$ cat src/rtl/reg_dump.sv
`default_nettype none
// ============================================================================
// Module   : reg_dump
// Purpose  : Streams register-file entries 0..LAST_REG as a ready/valid byte stream;
//            optional trailing XOR checksum byte (macro REG_DUMP_CSUM_EN).
// Revision : 1.0
// ============================================================================
module reg_dump #(
    parameter int LAST_REG = 15
) (
    input  logic       clk,
    input  logic       rst,
    input  logic       start,
    output logic [3:0] ra,
    input  logic [7:0] read_a,
    output logic [7:0] out_data,
    output logic       out_valid,
    input  logic       out_ready,
    output logic       busy,
    output logic       done
);

    localparam logic [3:0] LAST_IDX = 4'(LAST_REG);

    typedef enum logic [2:0] {
        IDLE  = 3'd0,
        FETCH = 3'd1,
        SEND  = 3'd2,
        FIN   = 3'd3
`ifdef REG_DUMP_CSUM_EN
        ,
        CSUM  = 3'd4
`endif
    } state_t;

    state_t     state_q;
    logic [3:0] index_q;
    logic [3:0] index_d;
    logic [7:0] out_data_q;
    logic       out_valid_q;
    logic       busy_q;
    logic       done_q;
`ifdef REG_DUMP_CSUM_EN
    logic [7:0] csum_q;
`endif

    assign index_d = index_q + 4'd1;

    always_ff @(posedge clk or posedge rst) begin
        if (rst) begin
            state_q     <= IDLE;
            index_q     <= 4'd0;
            out_data_q  <= 8'h00;
            out_valid_q <= 1'b0;
            busy_q      <= 1'b0;
            done_q      <= 1'b0;
`ifdef REG_DUMP_CSUM_EN
            csum_q      <= 8'h00;
`endif
        end else begin
            done_q <= 1'b0;
            case (state_q)
                IDLE: begin
                    if (start) begin
                        state_q <= FETCH;
                        index_q <= 4'd0;
                        busy_q  <= 1'b1;
`ifdef REG_DUMP_CSUM_EN
                        csum_q  <= 8'h00;
`endif
                    end
                end
                FETCH: begin
                    out_data_q  <= read_a;
                    out_valid_q <= 1'b1;
                    state_q     <= SEND;
`ifdef REG_DUMP_CSUM_EN
                    csum_q      <= csum_q ^ read_a;
`endif
                end
                SEND: begin
                    if (out_ready) begin
                        if (index_q < LAST_IDX) begin
                            index_q     <= index_d;
                            out_valid_q <= 1'b0;
                            state_q     <= FETCH;
                        end else begin
`ifdef REG_DUMP_CSUM_EN
                            // checksum already folds in the last byte fetched
                            out_data_q <= csum_q;
                            state_q    <= CSUM;
`else
                            out_valid_q <= 1'b0;
                            done_q      <= 1'b1;
                            state_q     <= FIN;
`endif
                        end
                    end
                end
`ifdef REG_DUMP_CSUM_EN
                CSUM: begin
                    if (out_ready) begin
                        out_valid_q <= 1'b0;
                        done_q      <= 1'b1;
                        state_q     <= FIN;
                    end
                end
`endif
                FIN: begin
                    busy_q  <= 1'b0;
                    state_q <= IDLE;
                end
                default: begin
                    out_valid_q <= 1'b0;
                    busy_q      <= 1'b0;
                    state_q     <= IDLE;
                end
            endcase
        end
    end

    assign ra        = index_q;
    assign out_data  = out_data_q;
    assign out_valid = out_valid_q;
    assign busy      = busy_q;
    assign done      = done_q;

endmodule
`default_nettype wire

$ cat config.mk
export PLATFORM = ihp-sg13g2
export DESIGN_NAME = reg_dump
export DESIGN_NICKNAME = d
export VERILOG_FILES = /design/src/rtl/reg_dump.sv
export SDC_FILE = /design/constraint.sdc
export NUM_CORES = 1
export LEC_CHECK = 0
export BUFFER_PORTS_ARGS = -buffer_cell sg13g2_buf_2
export CORE_AREA = 18 18 81 84
export DETAILED_ROUTE_END_ITERATION = 6
export DIE_AREA = 0 0 99 102
export PLACE_DENSITY = 0.59
export RECOVER_POWER = 50
export SYNTH_ARGS = -nofsm -noshare
export SYNTH_HDL_FRONTEND = slang
export SYNTH_SLANG_ARGS = --single-unit
export TNS_END_PERCENT = 1
$ cat constraint.sdc
create_clock -name clk -period 1.9 [get_ports clk]
set_input_delay 0.38 -clock clk [delete_from_list [all_inputs] [get_ports clk]]
set_output_delay 0.38 -clock clk [all_outputs]
set_load 0.05 [all_outputs]
$ cat ihp-sg13g2_excerpts/config.mk
# Some lines of ihp-sg13g2/config.mk
# The design's config.mk overrides what is set with ?=.
export DONT_USE_CELLS += \
sg13g2_lgcp_1 \
sg13g2_sighold \
sg13g2_slgcp_1 \
sg13g2_dfrbp_2
export MIN_ROUTING_LAYER    ?= Metal2
export MAX_ROUTING_LAYER    ?= Metal5
$ cat ihp-sg13g2_excerpts/tech.lef
# Some lines of ihp-sg13g2/lef/sg13g2_tech.lef
LAYER Metal1
  TYPE ROUTING ;
  DIRECTION HORIZONTAL ;
  PITCH 0.42 ;
  WIDTH 0.16 ;
END Metal1
LAYER Metal2
  TYPE ROUTING ;
  DIRECTION VERTICAL ;
  PITCH 0.48 ;
  WIDTH 0.20 ;
END Metal2
LAYER Metal3
  TYPE ROUTING ;
  DIRECTION HORIZONTAL ;
  PITCH 0.42 ;
  WIDTH 0.20 ;
END Metal3
LAYER Metal4
  TYPE ROUTING ;
  DIRECTION VERTICAL ;
  PITCH 0.48 ;
  WIDTH 0.20 ;
END Metal4
LAYER Metal5
  TYPE ROUTING ;
  DIRECTION HORIZONTAL ;
  PITCH 0.42 ;
  WIDTH 0.20 ;
END Metal5
# Some lines of ihp-sg13g2/lef/sg13g2_stdcell.lef
SITE CoreSite
  CLASS CORE ;
  SIZE 0.48 BY 3.78 ;
END CoreSite
$ cat ihp-sg13g2_excerpts/setRC.tcl
# Some lines of ihp-sg13g2/setRC.tcl
# kohm/um and pF/um, for estimates until the routed wires are extracted.
set_layer_rc -layer Metal2 -resistance 2.53519E-03 -capacitance 1.69121E-04
set_layer_rc -layer Metal3 -resistance 1.54329E-03 -capacitance 1.82832E-04
set_layer_rc -layer Metal4 -resistance 6.31424E-04 -capacitance 1.66454E-04
set_layer_rc -layer Metal5 -resistance 6.84051E-04 -capacitance 8.57431E-05
set_wire_rc -signal -resistance 2.07259E-03 -capacitance 1.73072E-04
set_wire_rc -clock -resistance 2.48603E-03 -capacitance 1.44812E-04
$ cat ihp-sg13g2_excerpts/cells.lib
/* Excerpt of the cell library that the flow read, with its values unchanged. It holds, for a
   selection of cell families, the type with the most total area after synthesis of the first run.
   Some cells of the worst setup path after layout of the first run are included. Some of that
   path's arcs have their delay table, with only the index points near the path's slews and loads.
   The other tables are samples, cut to their first index points. Other cells, attributes and tables
   are omitted. */
/* ihp-sg13g2/lib/sg13g2_stdcell_typ_1p20V_25C.lib */
library (sg13g2_stdcell_typ_1p20V_25C) {
  delay_model : table_lookup;
  capacitive_load_unit (1,pf);
  leakage_power_unit : "1pW";
  time_unit : "1ns";
  voltage_unit : "1V";
  nom_temperature : 25;
  nom_voltage : 1.2;
  operating_conditions (sg13g2_stdcell_typ_1p20V_25C) {
    process : 1;
    temperature : 25;
    voltage : 1.2;
  }
  lu_table_template (TIMING_DELAY_7x7ds1) {
    variable_1 : input_net_transition;
    variable_2 : total_output_net_capacitance;
  }
  power_lut_template (passive_POWER_7x1ds1) {
    variable_1 : input_transition_time;
  }
  cell (sg13g2_a21oi_1) {
    area : 9.072;
    cell_leakage_power : 114.477;
    pin (Y) {
      direction : "output";
      function : "!((A1*A2)+B1)";
      max_capacitance : 0.3;
    }
    pin (A1) {
      direction : "input";
      capacitance : 0.00301392;
    }
    pin (A2) {
      direction : "input";
      capacitance : 0.00304949;
    }
    pin (B1) {
      direction : "input";
      capacitance : 0.00287829;
    }
  }
  cell (sg13g2_and3_1) {
    area : 12.7008;
    pin (X) {
      direction : "output";
      function : "(A*B*C)";
      max_capacitance : 0.3;
      timing () {
        related_pin : "A";
        timing_sense : positive_unate;
        timing_type : combinational;
        cell_fall (TIMING_DELAY_7x7ds1) {
          index_1 ("0.174, 0.3294, 0.6408");
          index_2 ("0.001, 0.0234");
          values ( \
            "0.117302, 0.177467", \
            "0.148083, 0.212674", \
            "0.188985, 0.262033" \
          );
        }
      }
    }
    pin (A) {
      direction : "input";
      capacitance : 0.00253572;
    }
    pin (B) {
      direction : "input";
      capacitance : 0.00251441;
    }
    pin (C) {
      direction : "input";
      capacitance : 0.00252248;
    }
  }
  cell (sg13g2_dfrbpq_1) {
    area : 48.9888;
    cell_leakage_power : 510.516;
    pin (Q) {
      direction : "output";
      function : "IQ";
      max_capacitance : 0.3;
      timing () {
        related_pin : "CLK";
        timing_sense : non_unate;
        timing_type : rising_edge;
        cell_rise (TIMING_DELAY_7x7ds1) {
          index_1 ("0.0186, 0.0966, 0.174");
          index_2 ("0.0234, 0.039, 0.0648");
          values ( \
            "0.221556, 0.264872, 0.336742", \
            "0.259702, 0.303134, 0.374646", \
            "0.28525, 0.328671, 0.400172" \
          );
        }
      }
    }
    pin (CLK) {
      direction : "input";
      capacitance : 0.00276968;
      internal_power () {
        rise_power (passive_POWER_7x1ds1) {
          index_1 ("0.0186, 0.0966");
          values ( \
            "0.0110468, 0.0106605" \
          );
        }
      }
    }
    pin (D) {
      direction : "input";
      capacitance : 0.00141962;
    }
    pin (RESET_B) {
      direction : "input";
      capacitance : 0.00508666;
    }
    ff (IQ,IQN) {
      clear : "RESET_B'";
      clocked_on : "CLK";
      next_state : "D";
    }
  }
  cell (sg13g2_mux2_1) {
    area : 18.144;
    cell_leakage_power : 246.339;
    pin (X) {
      direction : "output";
      function : "(!S*A0)+(S*A1)";
      max_capacitance : 0.3;
    }
    pin (A0) {
      direction : "input";
      capacitance : 0.00278055;
    }
    pin (A1) {
      direction : "input";
      capacitance : 0.00288461;
    }
    pin (S) {
      direction : "input";
      capacitance : 0.00505031;
    }
  }
  cell (sg13g2_nand2_1) {
    area : 7.2576;
    cell_leakage_power : 81.2456;
    pin (Y) {
      direction : "output";
      function : "!(A*B)";
      max_capacitance : 0.3;
    }
    pin (A) {
      direction : "input";
      capacitance : 0.00288593;
    }
    pin (B) {
      direction : "input";
      capacitance : 0.00297812;
    }
  }
  cell (sg13g2_nand3_1) {
    area : 9.072;
    pin (Y) {
      direction : "output";
      function : "!(A*B*C)";
      max_capacitance : 0.3;
      timing () {
        related_pin : "B";
        timing_sense : negative_unate;
        timing_type : combinational;
        cell_fall (TIMING_DELAY_7x7ds1) {
          index_1 ("0.0966, 0.174, 0.3294");
          index_2 ("0.001, 0.0234, 0.039");
          values ( \
            "0.0793009, 0.223065, 0.316535", \
            "0.0964369, 0.254611, 0.349713", \
            "0.119542, 0.308527, 0.411013" \
          );
        }
      }
    }
    pin (A) {
      direction : "input";
      capacitance : 0.00287977;
    }
    pin (B) {
      direction : "input";
      capacitance : 0.00300949;
    }
    pin (C) {
      direction : "input";
      capacitance : 0.00297917;
    }
  }
  cell (sg13g2_nor2_1) {
    area : 7.2576;
    cell_leakage_power : 82.9235;
    pin (Y) {
      direction : "output";
      function : "!(A+B)";
      max_capacitance : 0.3;
    }
    pin (A) {
      direction : "input";
      capacitance : 0.00304068;
    }
    pin (B) {
      direction : "input";
      capacitance : 0.00291906;
    }
  }
  cell (sg13g2_nor2b_1) {
    area : 9.072;
    pin (Y) {
      direction : "output";
      function : "!(A+!B_N)";
      max_capacitance : 0.3;
      timing () {
        related_pin : "B_N";
        timing_sense : positive_unate;
        timing_type : combinational;
        cell_rise (TIMING_DELAY_7x7ds1) {
          index_1 ("0.0186, 0.0966, 0.174");
          index_2 ("0.001, 0.0234, 0.039, 0.0648");
          values ( \
            "0.0718906, 0.203199, 0.292994, 0.441362", \
            "0.105429, 0.236985, 0.327056, 0.475574", \
            "0.126989, 0.258726, 0.348764, 0.49739" \
          );
        }
      }
    }
    pin (A) {
      direction : "input";
      capacitance : 0.00292348;
    }
    pin (B_N) {
      direction : "input";
      capacitance : 0.00226593;
    }
  }
  cell (sg13g2_o21ai_1) {
    area : 9.072;
    pin (Y) {
      direction : "output";
      function : "!((A1+A2)*B1)";
      max_capacitance : 0.3;
      timing () {
        related_pin : "A2";
        timing_sense : negative_unate;
        timing_type : combinational;
        cell_rise (TIMING_DELAY_7x7ds1) {
          index_1 ("0.0186, 0.0966");
          index_2 ("0.001, 0.0234, 0.039");
          values ( \
            "0.0584838, 0.216364, 0.323736", \
            "0.0878974, 0.251992, 0.359716" \
          );
        }
      }
    }
    pin (A1) {
      direction : "input";
      capacitance : 0.00337155;
    }
    pin (A2) {
      direction : "input";
      capacitance : 0.0033406;
    }
    pin (B1) {
      direction : "input";
      capacitance : 0.00320963;
    }
  }
}
Cells and area after synthesis of the first run, for the excerpt's cell types.
Instances and area: dfrbpq_1 (number 17, area of all instances 832.8 µm²); mux2_1 (number 8, area of all instances 145.2 µm²); nand2_1 (number 6, area of all instances 43.5 µm²); a21oi_1 (number 4, area of all instances 36.3 µm²); nor2_1 (number 4, area of all instances 29.0 µm²); nand3_1 (number 3, area of all instances 27.2 µm²); o21ai_1 (number 3, area of all instances 27.2 µm²); and3_1 (number 2, area of all instances 25.4 µm²); nor2b_1 (number 1, area of all instances 9.1 µm²); types not in the excerpt (8) (number 14, area of all instances 121.5 µm²); total (number 62, area of all instances 1297.3 µm²).

Cell delays on the worst setup path of the routed design of the first run. Extracted parasitics: loads include the wires, and delays are computed at the effective capacitance, not at the whole load.

Kind: flip-flop to flip-flop. Clock arrival at the launching flip-flop: 0.1811 ns.

Arc by arc: dfrbpq_1 (timing arc CLK -> Q, edges rise -> rise, input wire delay 0.0000 ns, input transition 0.0574 ns, fanout 7, load 0.0302 pF, arc delay 0.2588 ns); nor2b_1 (timing arc B_N -> Y, edges rise -> rise, input wire delay 0.0008 ns, input transition 0.1279 ns, fanout 7, load 0.0287 pF, arc delay 0.2761 ns); nand3_1 (timing arc B -> Y, edges rise -> fall, input wire delay 0.0003 ns, input transition 0.2479 ns, fanout 4, load 0.0163 pF, arc delay 0.2256 ns); and3_1 (timing arc A -> X, edges fall -> fall, input wire delay 0.0001 ns, input transition 0.1787 ns, fanout 1, load 0.0045 pF, arc delay 0.1276 ns); o21ai_1 (timing arc A2 -> Y, edges fall -> rise, input wire delay 0.0000 ns, input transition 0.0301 ns, fanout 1, load 0.0020 pF, arc delay 0.0702 ns).

Arrival: 1.1407 ns. Data required time: 1.9565 ns. Path slack: 0.8159 ns.

==> results by stage, run 1 <==
Finish:
- The share of cells above drive strength 1 is 0.316.
- The net count of the finished layout is 109.
- For this run, the number of standard cells in the final layout without fillers is 98.
- The number of antenna diodes in the final layout is 0.
- Compared with the post-synthesis result, the final layout area differs by 23.2%.

Routing:
- Wires add up to 2320 microns.
- Using the TritonRoute via totals, the vias-per-cell ratio works out to 5.55.
- After detailed routing, the number of remaining DRC violations is 0.
- After detailed routing, the average wire length per cell comes to 23.6 microns.
- The first detailed-routing pass took 4 iterations.
- The initial detailed-routing violation count is 45.
- The via count is 544.
- Once detail routing completed, the nets flagged for antenna violations numbered 0.

Clocking:
- The maximum clock insertion buffer count is 2.
- The total number of H-tree levels is 2.
- Buffers inserted during clock tree synthesis total 5.
- The tree is rooted in a buf_2.
- Counting every sink on the clock net gives 17.
- After clock tree synthesis, the repair step resized 0 gates.
- After clock tree synthesis, the flow added hold-fix buffers numbering 0.
- The clock insertion delay at the later pin of the skew report is 0.18 ns.
- The CTS tree is done.
- The number of setup buffers added after CTS is 0.
- The clock-pin transition on the worst setup and hold timing paths is 0.06 ns.

Floorplan:
- The design received a total of 0 well taps at floorplan.
- The horizontal die dimension is 99 microns.
- The number of rows created at floorplan is 17.
- For this design the top-level I/O count stands at 27.
- The floorplan step set the die height to 102 microns.
- For this configuration, the core starts out at a cell density of 0.324.
- The total die area is 0.0101 sq mm.
- The total area inside the core boundary comes to 0.00401 sq mm.

Critical path:
- For the worst setup path, the data required time is 1.96 ns.
- Along the worst path, the maximum fanout reaches 7.
- The maximum cell stage delay along the critical path is 0.28 ns.
- The critical path start-end classification is flip-flop to flip-flop.
- The critical path contains buffers and inverters numbering 0 combined.
- On the critical path, the stage with the largest delay is an instance of nor2b_1.
- The category of the worst setup path capture point is a flip-flop.
- STA puts the critical path data arrival time at 1.14 ns.
- The cell family with the largest share of critical-path delay is simple AND/OR/NAND/NOR gates.
- The worst setup path is launched from a flip-flop.
- Walking the worst path, the cells encountered are nor2b_1 -> nand3_1 -> and3_1 -> o21ai_1.

Hold path:
- The worst min-delay path category is flip-flop to flip-flop.

STA:
- The routed design could run at a clock period as short as 1.08 ns.
- The transition at the pin with the smallest max-transition slack is 0.248 ns.
- The worst clock skew on the final layout is 0.00600 ns.
- The count of pins over their slew limit is 0.
- For this run, the top clock speed supported by timing is 922 MHz.
- In this run the tightest slew margin relative to its limit is 0.901.
- In the final timing run, aggregate negative setup slack is 0 ns.
- The number of setup violations in the final report is 0.
- The total count of hold-check failures in the final report is 0.
- Setup repair after global routing left no endpoint under its margin.
- The share of the clock period used by the worst path after layout is 0.571.
- The max-fanout violation count is 0.

Logic synthesis:
- The total nets after synthesis is 74.
- The number of different library cells used by synthesis comes to 17.
- The cell taking the most area after synthesis is dfrbpq_1.
- By area the synthesized netlist is led by dfrbpq_1 (64%), mux2_1 (11%), nand2_1 (3.4%), a21oi_1 (2.8%), nor2_1 (2.2%).
- The share of synthesized area in the top cell type comes to 0.642.
- Counting instances in the post-synthesis netlist gives the leading cell types as dfrbpq_1 (17), mux2_1 (8), nand2_1 (6).
- For this run, the leading register cell type out of synthesis is dfrbpq_1.
- The synthesized design contains 17 register bits.
- The most common cell in the netlist is dfrbpq_1.
- For this run, the number of Yosys warnings is 1.
- The share of the Yosys chip area taken by registers is 0.642.
- The mapped netlist covers 0.00130 sq mm.
- The synthesized netlist cell count is 62.
- Averaged over all synthesized cells, the footprint is 20.9 sq um.

Global routing:
- The total global routing track utilization is 0.0337.
- Global routing finished with a remaining overflow of 0.
- The first global-routing pass estimated 3480 microns of wire.
- The number of antenna violations at the first check in global routing was 0.
- The via count of the first global-routing pass came to 551.
- The largest net degree at the start of global routing is 9.

Power:
- The maximum VDD drop is 2.30 mV.
- The total power divided by cell area is 863 mW/mm^2.
- For this design the static power due to leakage is 159 nW.

Placed design:
- The final estimated routing congestion in global placement is 0.478.
- The count of buffers added on input and output ports is 26.
- The number of placed instances, taps included is 90.
- Once detailed placement completed, the half-perimeter wirelength came to 1850 microns.

Run:
- The tool flagged a number of max-cap violations equal to 0.

Run status:
- The run finished with clean final reports.
## cell families after synthesis
| logic type | synth area share |
|---|---|
| muxes | 0.112 |
| AOI/OAI and AO/OA | 0.0685 |
| and+or+nand+nor | 0.150 |
| buffers and inverters | 0.0280 |
| DFF | 0.642 |
## layout by cell type, fill, tap and decap left out
cell type / synthesis / final
a21oi_1: 4 / 5
a22oi_1: 1 / 1
and2_1: 1 / 1
and3_1: 2 / 2
buf_1: 0 / 3
buf_2: 1 / 31
dfrbpq_1: 17 / 17
inv_1: 5 / 8
mux2_1: 8 / 8
nand2_1: 6 / 6
nand2b_1: 3 / 3
nand3_1: 3 / 3
nand4_1: 1 / 1
nor2_1: 4 / 4
nor2b_1: 1 / 2
o21ai_1: 3 / 3
## worst reg2reg max path, stage delays in order (launching register included)
cell	delay, ns
dfrbpq_1	0.26
nor2b_1	0.28
nand3_1	0.23
and3_1	0.13
o21ai_1	0.07
## power by group
| group | internal (W) | total [W] | switching [W] |
|---|---|---|---|
| clock | 0.0000569 | 0.000135 | 0.0000782 |
| sequential | 0.000679 | 0.000739 | 0.0000596 |
| combinational | 0.000184 | 0.000505 | 0.000321 |
| total | 0.000920 | 0.00138 | 0.000459 |
## registers in the layout (all words and copies together) (netlist names)
signal	flops
ra	4
state_q	2
busy	1
out_valid	1
out_data	8
done	1
## per-stage QoR
stage / hold WS (ns) / cell area, sq um / util / power, W / setup slack (ns)
3_5_place_dp: 0.290 / 1550 / 0.386 / 0.00127 / 0.863
3_3_place_gp: 0.275 / 1550 / 0.386 / 0.00127 / 0.869
2_1_floorplan: 0.310 / 1300 / - / 0.00112 / 0.953
6_report: 0.299 / 1600 / 0.399 / 0.00138 / 0.816
4_1_cts: 0.305 / 1610 / 0.401 / 0.00140 / 0.846
5_1_grt: 0.317 / 1600 / 0.399 / 0.00144 / 0.694
## final cells by class
cell class	count	area (sq um)
Clock buffer	5	45.4
Inverter	5	27.2
Fill cell	249	2410
Multi-Input combinational cell	39	419
Clock inverter	3	16.3
Timing Repair Buffer	29	258
Sequential cell	17	833
## per-layer routing
metal   global-route usage  up-vias  wire length [microns]
Metal5                   0        -                      0
Metal4                   0        0                     53
Metal3              0.0572       14                   1110
Metal2              0.0795      238                   1150
Metal1                   -      292                      -
## final timing paths
check | start | to | slack (ns) | cells after the start
setup / recovery | state_q[1]$_DFFE_PP0P_ | ra[1]$_DFFE_PP0P_ | 0.82 | 4
hold / removal | busy$_DFFE_PP0P_ | busy$_DFFE_PP0P_ | 0.30 | 2
setup reg to reg | state_q[1]$_DFFE_PP0P_ | ra[1]$_DFFE_PP0P_ | 0.82 | 4
hold reg to reg | busy$_DFFE_PP0P_ | busy$_DFFE_PP0P_ | 0.30 | 2
max in group asynchronous | rst | out_data[3]$_DFFE_PP0P_ | 1.13 | 3
min in group asynchronous | rst | ra[0]$_DFFE_PP0P_ | 0.47 | 2
(Power assumes the default switching activity.)
==> run 2, diff against run 1 <==
Settings changed: ABC_AREA from default to 1, PLACE_DENSITY 0.59 to 0.61.
Clock period 1.9 ns to 1.1 ns, I/O delays scaled along.
==> run 2 against run 1 <==
Sequential cell count stayed put. Worst setup slack lost 0.56 ns. Final area is 3.0% higher. Register-to-register slack worse by 0.56 ns. Sequential share of layout area shrank 1.5 points. Critical path depth is 2 higher. Largest power group unchanged. Power is 79% higher. Non-clock buffer count did not move. Largest cell class unchanged. Via count rose by 1.3%.
==> results by stage, run 2 <==
Finish:
- The layout overhead on the synthesized area is 21.9%.
- The net count of the finished layout is 118 (+8.3%).
- The post-route core utilization is 0.410 (+0.0118).
- The final cell area excluding filler cells is 0.00165 sq mm (+3.0%).
- The antenna diode count is 0 (unchanged).
- The flip-flop count of the largest register, all copies and words added was 8 (unchanged).
- The share of cells above drive strength 1 was 0.318 (+0.00143).
- The number of cells in the finished layout apart from fillers is 107 (+9.2%).
- The most frequent standard cell in the layout excluding fill and tap cells is buf_2.
- The library cells used most frequently in the layout, excluding fill and tap cells, are buf_2 (30), dfrbpq_1 (17), inv_1 (12), nand2_1 (12).
- The number of filler instances in the final layout was 255 (+2.4%).

Logic synthesis:
- The synthesized netlist cell count was 71 (+15%).
- The warning count from the yosys run came to 1 (unchanged).
- The most common cell in the netlist is dfrbpq_1.
- By count the netlist is led by dfrbpq_1 (17), nand2_1 (10), inv_1 (9).
- The compound-cell area share of the yosys netlist is 0.0228 (-0.0457).
- The multiplexer fraction of the synthesized cell area was 0.108 (-0.00436).
- After synthesis, the largest family of logic cells by area is simple AND/OR/NAND/NOR gates.
- The area share of and/or/nand/nor cells after synthesis is 0.198 (+0.0479).
- The mean area per synthesized cell is 19.0 sq um (-9.1%).
- The count of different cell masters after synthesis is 15 (-2).
- The post-synthesis share of cell area spent on xor and xnor gates came to 0 (unchanged).
- Yosys attributes the largest share of cell area to dfrbpq_1 (62%), mux2_1 (11%), nand2_1 (5.4%), nor2_1 (4.3%), nand3_1 (4.0%).
- The flop and latch count out of synthesis came to 17 (unchanged).
- The area of the mapped netlist is 0.00135 sq mm (+4.1%).
- The cell taking the most area after synthesis is dfrbpq_1.
- The portion of the post-synthesis area used by sequential elements is 0.617 (-0.0250).
- The total nets after synthesis is 83 (+12%).
- The area fraction of the dominant cell type after synthesis is 0.617 (-0.0250).
- The top flip-flop cell by instance count after synthesis is dfrbpq_1.

Global routing:
- The first-pass GRT wire length came to 3890 microns (+12%).
- The largest net degree at the start of global routing is 9 (unchanged).
- The number of antenna violations at the first check in global routing was 0 (unchanged).
- The via count of the first global-routing pass is 638 (+16%).
- The aggregate global routing overflow is 0 (unchanged).
- The total global routing track utilization was 0.0373 (+0.00365).

Critical path:
- The required time of the critical path is 1.17 ns (-0.79 ns).
- The maximum cell stage delay along the critical path is 0.24 ns (-0.04 ns).
- The cell with the largest stage delay on the worst path is dfrbpq_1.
- The kind of cell with the highest combined delay along the critical path is simple AND/OR/NAND/NOR gates.
- The data arrival time of the critical path was 0.92 ns (-0.22 ns).
- By instance count, the cell type seen most on the critical path is nand2_1.
- By startpoint and endpoint, the worst setup path is classified as flip-flop to flip-flop.
- The critical path buffer and inverter count came to 0 (unchanged).
- The category of the worst setup path capture point is a flip-flop.
- STA classifies the critical path startpoint as a flip-flop.
- The critical-path maximum fanout is 6 (-1).
- The signal on the critical path passes through nand2_1 -> nor2_2 -> nand2_1 -> nand2_2 -> nand2_1 -> nand2_1.

STA:
- The share of the clock period used by the worst path after layout is 0.770 (+0.199).
- The post-route minimum period was 0.847 ns (-0.237 ns).
- The relative max-transition margin is 0.910 (+0.00887).
- Setup repair after global routing left no endpoint under its margin.
- The total count of hold-check failures in the final report is 0 (unchanged).
- The worst clock skew on the final layout was 0.00259 ns (-0.00341 ns).
- The max-fanout violation count is 0 (unchanged).
- The transition at the pin with the smallest max-transition slack was 0.226 ns (-0.0222 ns).
- The number of setup violations in the final report is 0 (unchanged).
- The count of pins over their slew limit is 0 (unchanged).
- The final total negative setup slack is 0 ns (unchanged).
- The maximum clock frequency came to 1180 MHz (+28%).

Floorplan:
- The total die area is 0.0101 sq mm (unchanged).
- The total number of tap cells is 0 (unchanged).
- The horizontal die dimension is 99 microns (unchanged).
- The vertical die dimension is 102 microns (unchanged).
- The effective utilization at floorplan was 0.337 (+0.0131).
- The placeable core region came to 0.00401 sq mm (unchanged).
- The top-level I/O count came to 27 (unchanged).
- The number of rows created at floorplan is 17 (unchanged).

Routing:
- The total Metal4 wirelength after detailed routing is 0 microns (-100%).
- The initial detailed-routing violation count is 40 (-11%).
- The wire length on Metal3 was 1210 microns (+9.2%).
- The wire length on Metal2 is 1180 microns (+2.3%).
- The wire length after detailed routing is 2390 microns (+3.2%).
- The detailed-router iteration count before antenna repair is 3 (-1).
- The mean routed wirelength per cell came to 22.3 microns (-5.5%).
- The final antenna-violating net count is 0 (unchanged).
- The via density per instance is 5.15 (-7.2%).
- The post-route DRC violation count is 0 (unchanged).
- The via count came to 551 (+1.3%).

Clocking:
- The root buffer selected by CTS is buf_2.
- The CTS tree is done.
- The post-cts resize count came to 0 (unchanged).
- The total number of H-tree levels is 2 (unchanged).
- The number of hold buffers added after cts is 0 (unchanged).
- The TritonCTS sink count is 17 (unchanged).
- The clock insertion delay at the later pin of the skew report is 0.19 ns (about the same).
- The clock-pin transition on the worst setup and hold timing paths is 0.05 ns (about the same).
- The number of buffers created by CTS was 5 (unchanged).
- The maximum clock insertion buffer count came to 2 (unchanged).
- The buffers inserted during post-CTS setup optimization was 0 (unchanged).

Power:
- The net switching share of the total power is 0.343 (+0.0106).
- The design internal power was 0.00162 W (+76%).
- The power after layout is 0.00247 W (+79%).
- The cell leakage power was 155 nW (-3.0%).
- The proportion of power drawn by flip-flops and latches is 0.523 (-0.013).
- The part of the total power dissipated in the clock network was 0.096 (-0.002).
- The proportion of power drawn by combinational gates is 0.381 (+0.015).
- The maximum VDD drop was 9.57 mV (+320%).
- The total power divided by cell area is 1500 mW/mm^2 (+74%).
- The power dissipated by switching net loads came to 0.000848 W (+85%).

Hold path:
- The min-delay analysis places its worst path in the category input port to flip-flop.

Run:
- The max-cap violation count came to 0 (unchanged).

Run status:
- The flow ran to the end, and the final reports show no timing, DRC or antenna violations.

Placed design:
- The number of placed instances, taps included is 99 (+10%).
- The post-detailed-placement half-perimeter wirelength is 1890 microns (+2.6%).
- The cell area after placement is 0.00159 sq mm (+3.2%).
- The final estimated routing congestion in global placement is 0.472 (-1.1%).
- The number of port buffers is 26 (unchanged).
-- run 2: cell types whose count changed after synthesis, sizes merged, moves of 2 or more --
cell | previous run | this run
inv | 5 | 10
nand3 | 3 | 6
o21ai | 3 | 1
and3 | 2 | 0
a21oi | 5 | 1
nand2b | 3 | 0
nand2 | 6 | 14
nor2 | 4 | 9
-- run 2: cell type report --
class                           count  area [sq um]  area share
Clock buffer                        5          45.4      0.0276
Clock inverter                      3          16.3     0.00992
Inverter                           10          59.9      0.0364
Multi-Input combinational cell     43           435       0.265
Sequential cell                    17           833       0.506
Timing Repair Buffer               29           256       0.155
-- run 2: per-stage QoR --
| stage | hold slack (ns) | setup slack [ns] |
|---|---|---|
| finish | 0.203 | 0.253 |
| global route | 0.198 | 0.146 |
| CTS | 0.202 | 0.261 |
| detailed placement | 0.293 | 0.285 |
| global placement | 0.292 | 0.294 |
| floorplan | 0.317 | 0.226 |
-- run 2: worst register-to-register path: stages (launching register included) --
cell and delay, ns:
dfrbpq_1 0.24, nand2_1 0.10, nor2_2 0.07, nand2_1 0.16, nand2_2 0.07, nand2_1 0.05
nand2_1 0.04
-- run 2: worst paths after layout --
check / start / to / slack (ns) / cells past startpoint
setup / recovery: ra[0]$_DFFE_PP0P_ / ra[0]$_DFFE_PP0P_ / 0.25 / 6
hold / removal: out_ready / done$_DFF_PP0_ / 0.20 / 3
setup reg to reg: ra[0]$_DFFE_PP0P_ / ra[0]$_DFFE_PP0P_ / 0.25 / 6
hold reg to reg: ra[3]$_DFFE_PP0P_ / ra[3]$_DFFE_PP0P_ / 0.31 / 2
max in group asynchronous: rst / out_data[7]$_DFFE_PP0P_ / 0.56 / 3
min in group asynchronous: rst / out_data[1]$_DFFE_PP0P_ / 0.25 / 2
-- run 2: logic make-up after synthesis --
group,after synthesis
and+or+nand+nor,32
DFF,17
buffers and inverters,11
muxes,8
AOI/OAI and AO/OA,3
-- run 2: power by group through the flow --
stage / combinational (W) / sequential, W / clock, W
after global routing: 0.00101 / 0.00132 / 0.000275
final: 0.000940 / 0.00129 / 0.000237
after detailed placement: 0.000960 / 0.00131 / 0
after global placement: 0.000961 / 0.00130 / 0
after CTS: 0.000966 / 0.00130 / 0.000243
after floorplan: 0.000354 / 0.00166 / 0
-- run 2: metal layers --
layer   GRT usage  vias to the layer above  share of wire
Metal1          -                      307              -
Metal2     0.0879                      244           0.49
Metal3     0.0635                        0           0.51
Metal4          0                        0              0
Metal5          0                        -              0
==> run 3, diff against run 2 <==
Clock period 1.1 ns to 0.8 ns, I/O delays scaled along.
==> run 3 against run 2 <==
Via count rose by 4.9%. Global-route usage is essentially flat. Sequential power is 40% higher. Hold slack worse by 0.069 ns. Clock power grew 39%. Largest power group unchanged. Final area is 3.9% higher. Sequential share of layout area is 1.3 points lower. Utilization up 1.6 points. Wire length rose by 1.7%. Critical endpoint is now ra[1]$_DFFE_PP0P_. Worst setup slack got worse by 0.20 ns. Maximum frequency up 13%.
==> results by stage, run 3 (synthesis results as in run 2) <==
Run status:
- The flow ran to the end, and the final reports show no timing, DRC or antenna violations.

Clocking:
- The number of hold buffers added after cts is 0 (unchanged).
- The root buffer selected by CTS is buf_2.
- The total number of H-tree levels is 2 (unchanged).
- The number of buffers created by CTS is 5 (unchanged).
- The clock-pin transition on the worst setup and hold timing paths is 0.06 ns (about the same).
- The clock insertion delay at the later pin of the skew report is 0.19 ns (about the same).
- The TritonCTS sink count is 17 (unchanged).
- TritonCTS built the clock tree.
- The maximum clock insertion buffer count is 2 (unchanged).

Floorplan:
- The horizontal die dimension is 99 microns (unchanged).
- The total number of tap cells was 0 (unchanged).
- The total die area was 0.0101 sq mm (unchanged).
- The effective utilization at floorplan came to 0.337 (unchanged).
- The vertical die dimension was 102 microns (unchanged).
- The number of rows created at floorplan is 17 (unchanged).
- The top-level I/O count is 27 (unchanged).
- The placeable core region was 0.00401 sq mm (unchanged).

Finish:
- Leaving out fill and tap cells, the most frequent cell in the layout is buf_2.
- The final cell area excluding filler cells is 0.00171 sq mm (+3.9%).
- The layout overhead on the synthesized area is 26.6%.
- The number of cells in the finished layout apart from fillers was 111 (+3.7%).
- The number of filler instances in the final layout is 256 (+0.39%).
- The net count of the finished layout is 122 (+3.4%).
- The share of cells above drive strength 1 came to 0.423 (+0.106).
- The flip-flop count of the largest register, all copies and words added is 8 (unchanged).
- The top cell types in the final layout, fill and taps aside, are buf_2 (32), inv_1 (12), dfrbpq_1 (12).
- The antenna diode count is 0 (unchanged).

STA:
- The total count of hold-check failures in the final report is 0 (unchanged).
- The worst hold-check slack is 0.134 ns (-0.0691 ns).
- The share of the clock period used by the worst path after layout was 0.939 (+0.169).
- The max-fanout violation count is 0 (unchanged).
- The maximum clock frequency is 1330 MHz (+13%).
- The count of pins over their slew limit is 0 (unchanged).
- The relative max-transition margin is 0.909 (about the same).
- The worst clock skew on the final layout is 0.00417 ns (+0.00158 ns).
- The post-route minimum period came to 0.751 ns (-0.0959 ns).
- The final total negative setup slack came to 0 ns (unchanged).
- The worst setup slack after layout is 0.0488 ns (-0.204 ns).
- The transition at the pin with the smallest max-transition slack is 0.228 ns (+0.00227 ns).
- The number of setup violations in the final report is 0 (unchanged).

Global routing:
- The highest-utilization routing layer at the global route stage is Metal2.
- The number of antenna violations at the first check in global routing is 0 (unchanged).
- The via count of the first global-routing pass is 619 (-3.0%).
- The Metal3 capacity usage during global routing is 0.0635 (unchanged).
- The first-pass GRT wire length is 3940 microns (+1.3%).
- The aggregate global routing overflow came to 0 (unchanged).
- The Metal4 track demand over resource in global routing is 0 (unchanged).
- The largest net degree at the start of global routing is 9 (unchanged).
- The total global routing track utilization is 0.0371 (-0.000209).
- The Metal2 routing resource usage after global routing came to 0.0870 (-0.000940).

Critical path:
- Walking the worst path, the cells encountered are inv_4 -> nand3_1 -> nand2_2 -> nand2_2 -> nand2_1 -> nand2_1.
- The required time of the critical path was 0.88 ns (-0.29 ns).
- The maximum cell stage delay along the critical path is 0.21 ns (-0.03 ns).
- The cell family with the largest share of critical-path delay is simple AND/OR/NAND/NOR gates.
- STA classifies the critical path startpoint as a flip-flop.
- Among all stages on the critical path, the largest delay is contributed by dfrbpq_2.
- The critical path start-end classification is flip-flop to flip-flop.
- The data arrival time of the critical path came to 0.83 ns (-0.09 ns).
- The worst setup path is captured at a flip-flop.
- The critical-path maximum fanout came to 4 (-2).
- The critical path buffer and inverter count is 1 (+1).

Routing:
- The wire length after detailed routing was 2430 microns (+1.7%).
- The final antenna-violating net count is 0 (unchanged).
- The detailed-router iteration count before antenna repair came to 4 (+1).
- The initial detailed-routing violation count is 21 (-48%).
- The via density per instance is 5.21 (+1.1%).
- The via count is 578 (+4.9%).
- The post-route DRC violation count is 0 (unchanged).
- The mean routed wirelength per cell is 21.9 microns (-1.9%).

Power:
- The cell leakage power is 151 nW (-2.7%).
- The total power divided by cell area is 2020 mW/mm^2 (+35%).
- The maximum VDD drop is 10.4 mV (+9.2%).

Placed design:
- The cell area after placement is 0.00162 sq mm (+1.4%).
- The final estimated routing congestion in global placement is 0.477 (+1.0%).
- The number of placed instances, taps included is 101 (+2.0%).
- The post-detailed-placement half-perimeter wirelength is 1930 microns (+2.0%).
- The number of port buffers was 26 (unchanged).
- The post-placement worst setup slack is 0.0295 ns (-0.256 ns).

Hold path:
- The path class of the tightest hold or removal check is input port to flip-flop.

Run:
- The max-cap violation count was 0 (unchanged).
## run 3: cell types whose count changed in the layout (fill, tap and decap cells not counted), sizes merged
cell	before	now
buf	34	38
## run 3: timing repair
item | in CTS | in global routing
setup endpoints to repair | 0 | 12
endpoints found under the hold margin | 0 | 0
setup buffers | 0 | 2
resized for setup | 0 | 6
## run 3: layout make-up
type,count,area (sq um),area share
clock buffer,5,45.4,0.0265
inverter,10,59.9,0.0350
timing repair buffer,33,288,0.169
sequential,17,842,0.493
clock inverter,3,16.3,0.00955
multi-input combinational,43,457,0.268
## run 3: final timing paths
path	startpoint	endpoint	slack, ns	depth (start not counted)
worst min-delay path	out_ready	done$_DFF_PP0_	0.13	3
max in group asynchronous	rst	ra[0]$_DFFE_PP0P_	0.32	3
worst max register to register	state_q[0]$_DFFE_PP0P_	ra[1]$_DFFE_PP0P_	0.05	6
worst min register to register	ra[3]$_DFFE_PP0P_	ra[3]$_DFFE_PP0P_	0.30	2
min in group asynchronous	rst	out_data[4]$_DFFE_PP0P_	0.34	3
worst max-delay path	state_q[0]$_DFFE_PP0P_	ra[1]$_DFFE_PP0P_	0.05	6
## run 3: worst min-delay path, stage by stage
cell	delay, ns
buf_2	0.06
inv_1	0.04
nor2_1	0.04
## run 3: report_power, final
| part | internal, W | switching (W) |
|---|---|---|
| logic | 0.000485 | 0.000836 |
| clock network | 0.000135 | 0.000194 |
| registers | 0.00165 | 0.000156 |
| total | 0.00227 | 0.00119 |
## run 3: per-layer routing
metal   part of all wire  routed length [microns]
Metal2              0.50                     1220
Metal3              0.49                     1190
Metal4            0.0078                       19
Metal5                 0                        0
## run 3: stage by stage
step	power (W)	util
final	0.00346	0.426
after global routing	0.00365	0.426
after CTS	0.00347	0.419
after detailed placement	0.00314	0.403
after global placement	0.00313	0.403
after floorplan	0.00278	-
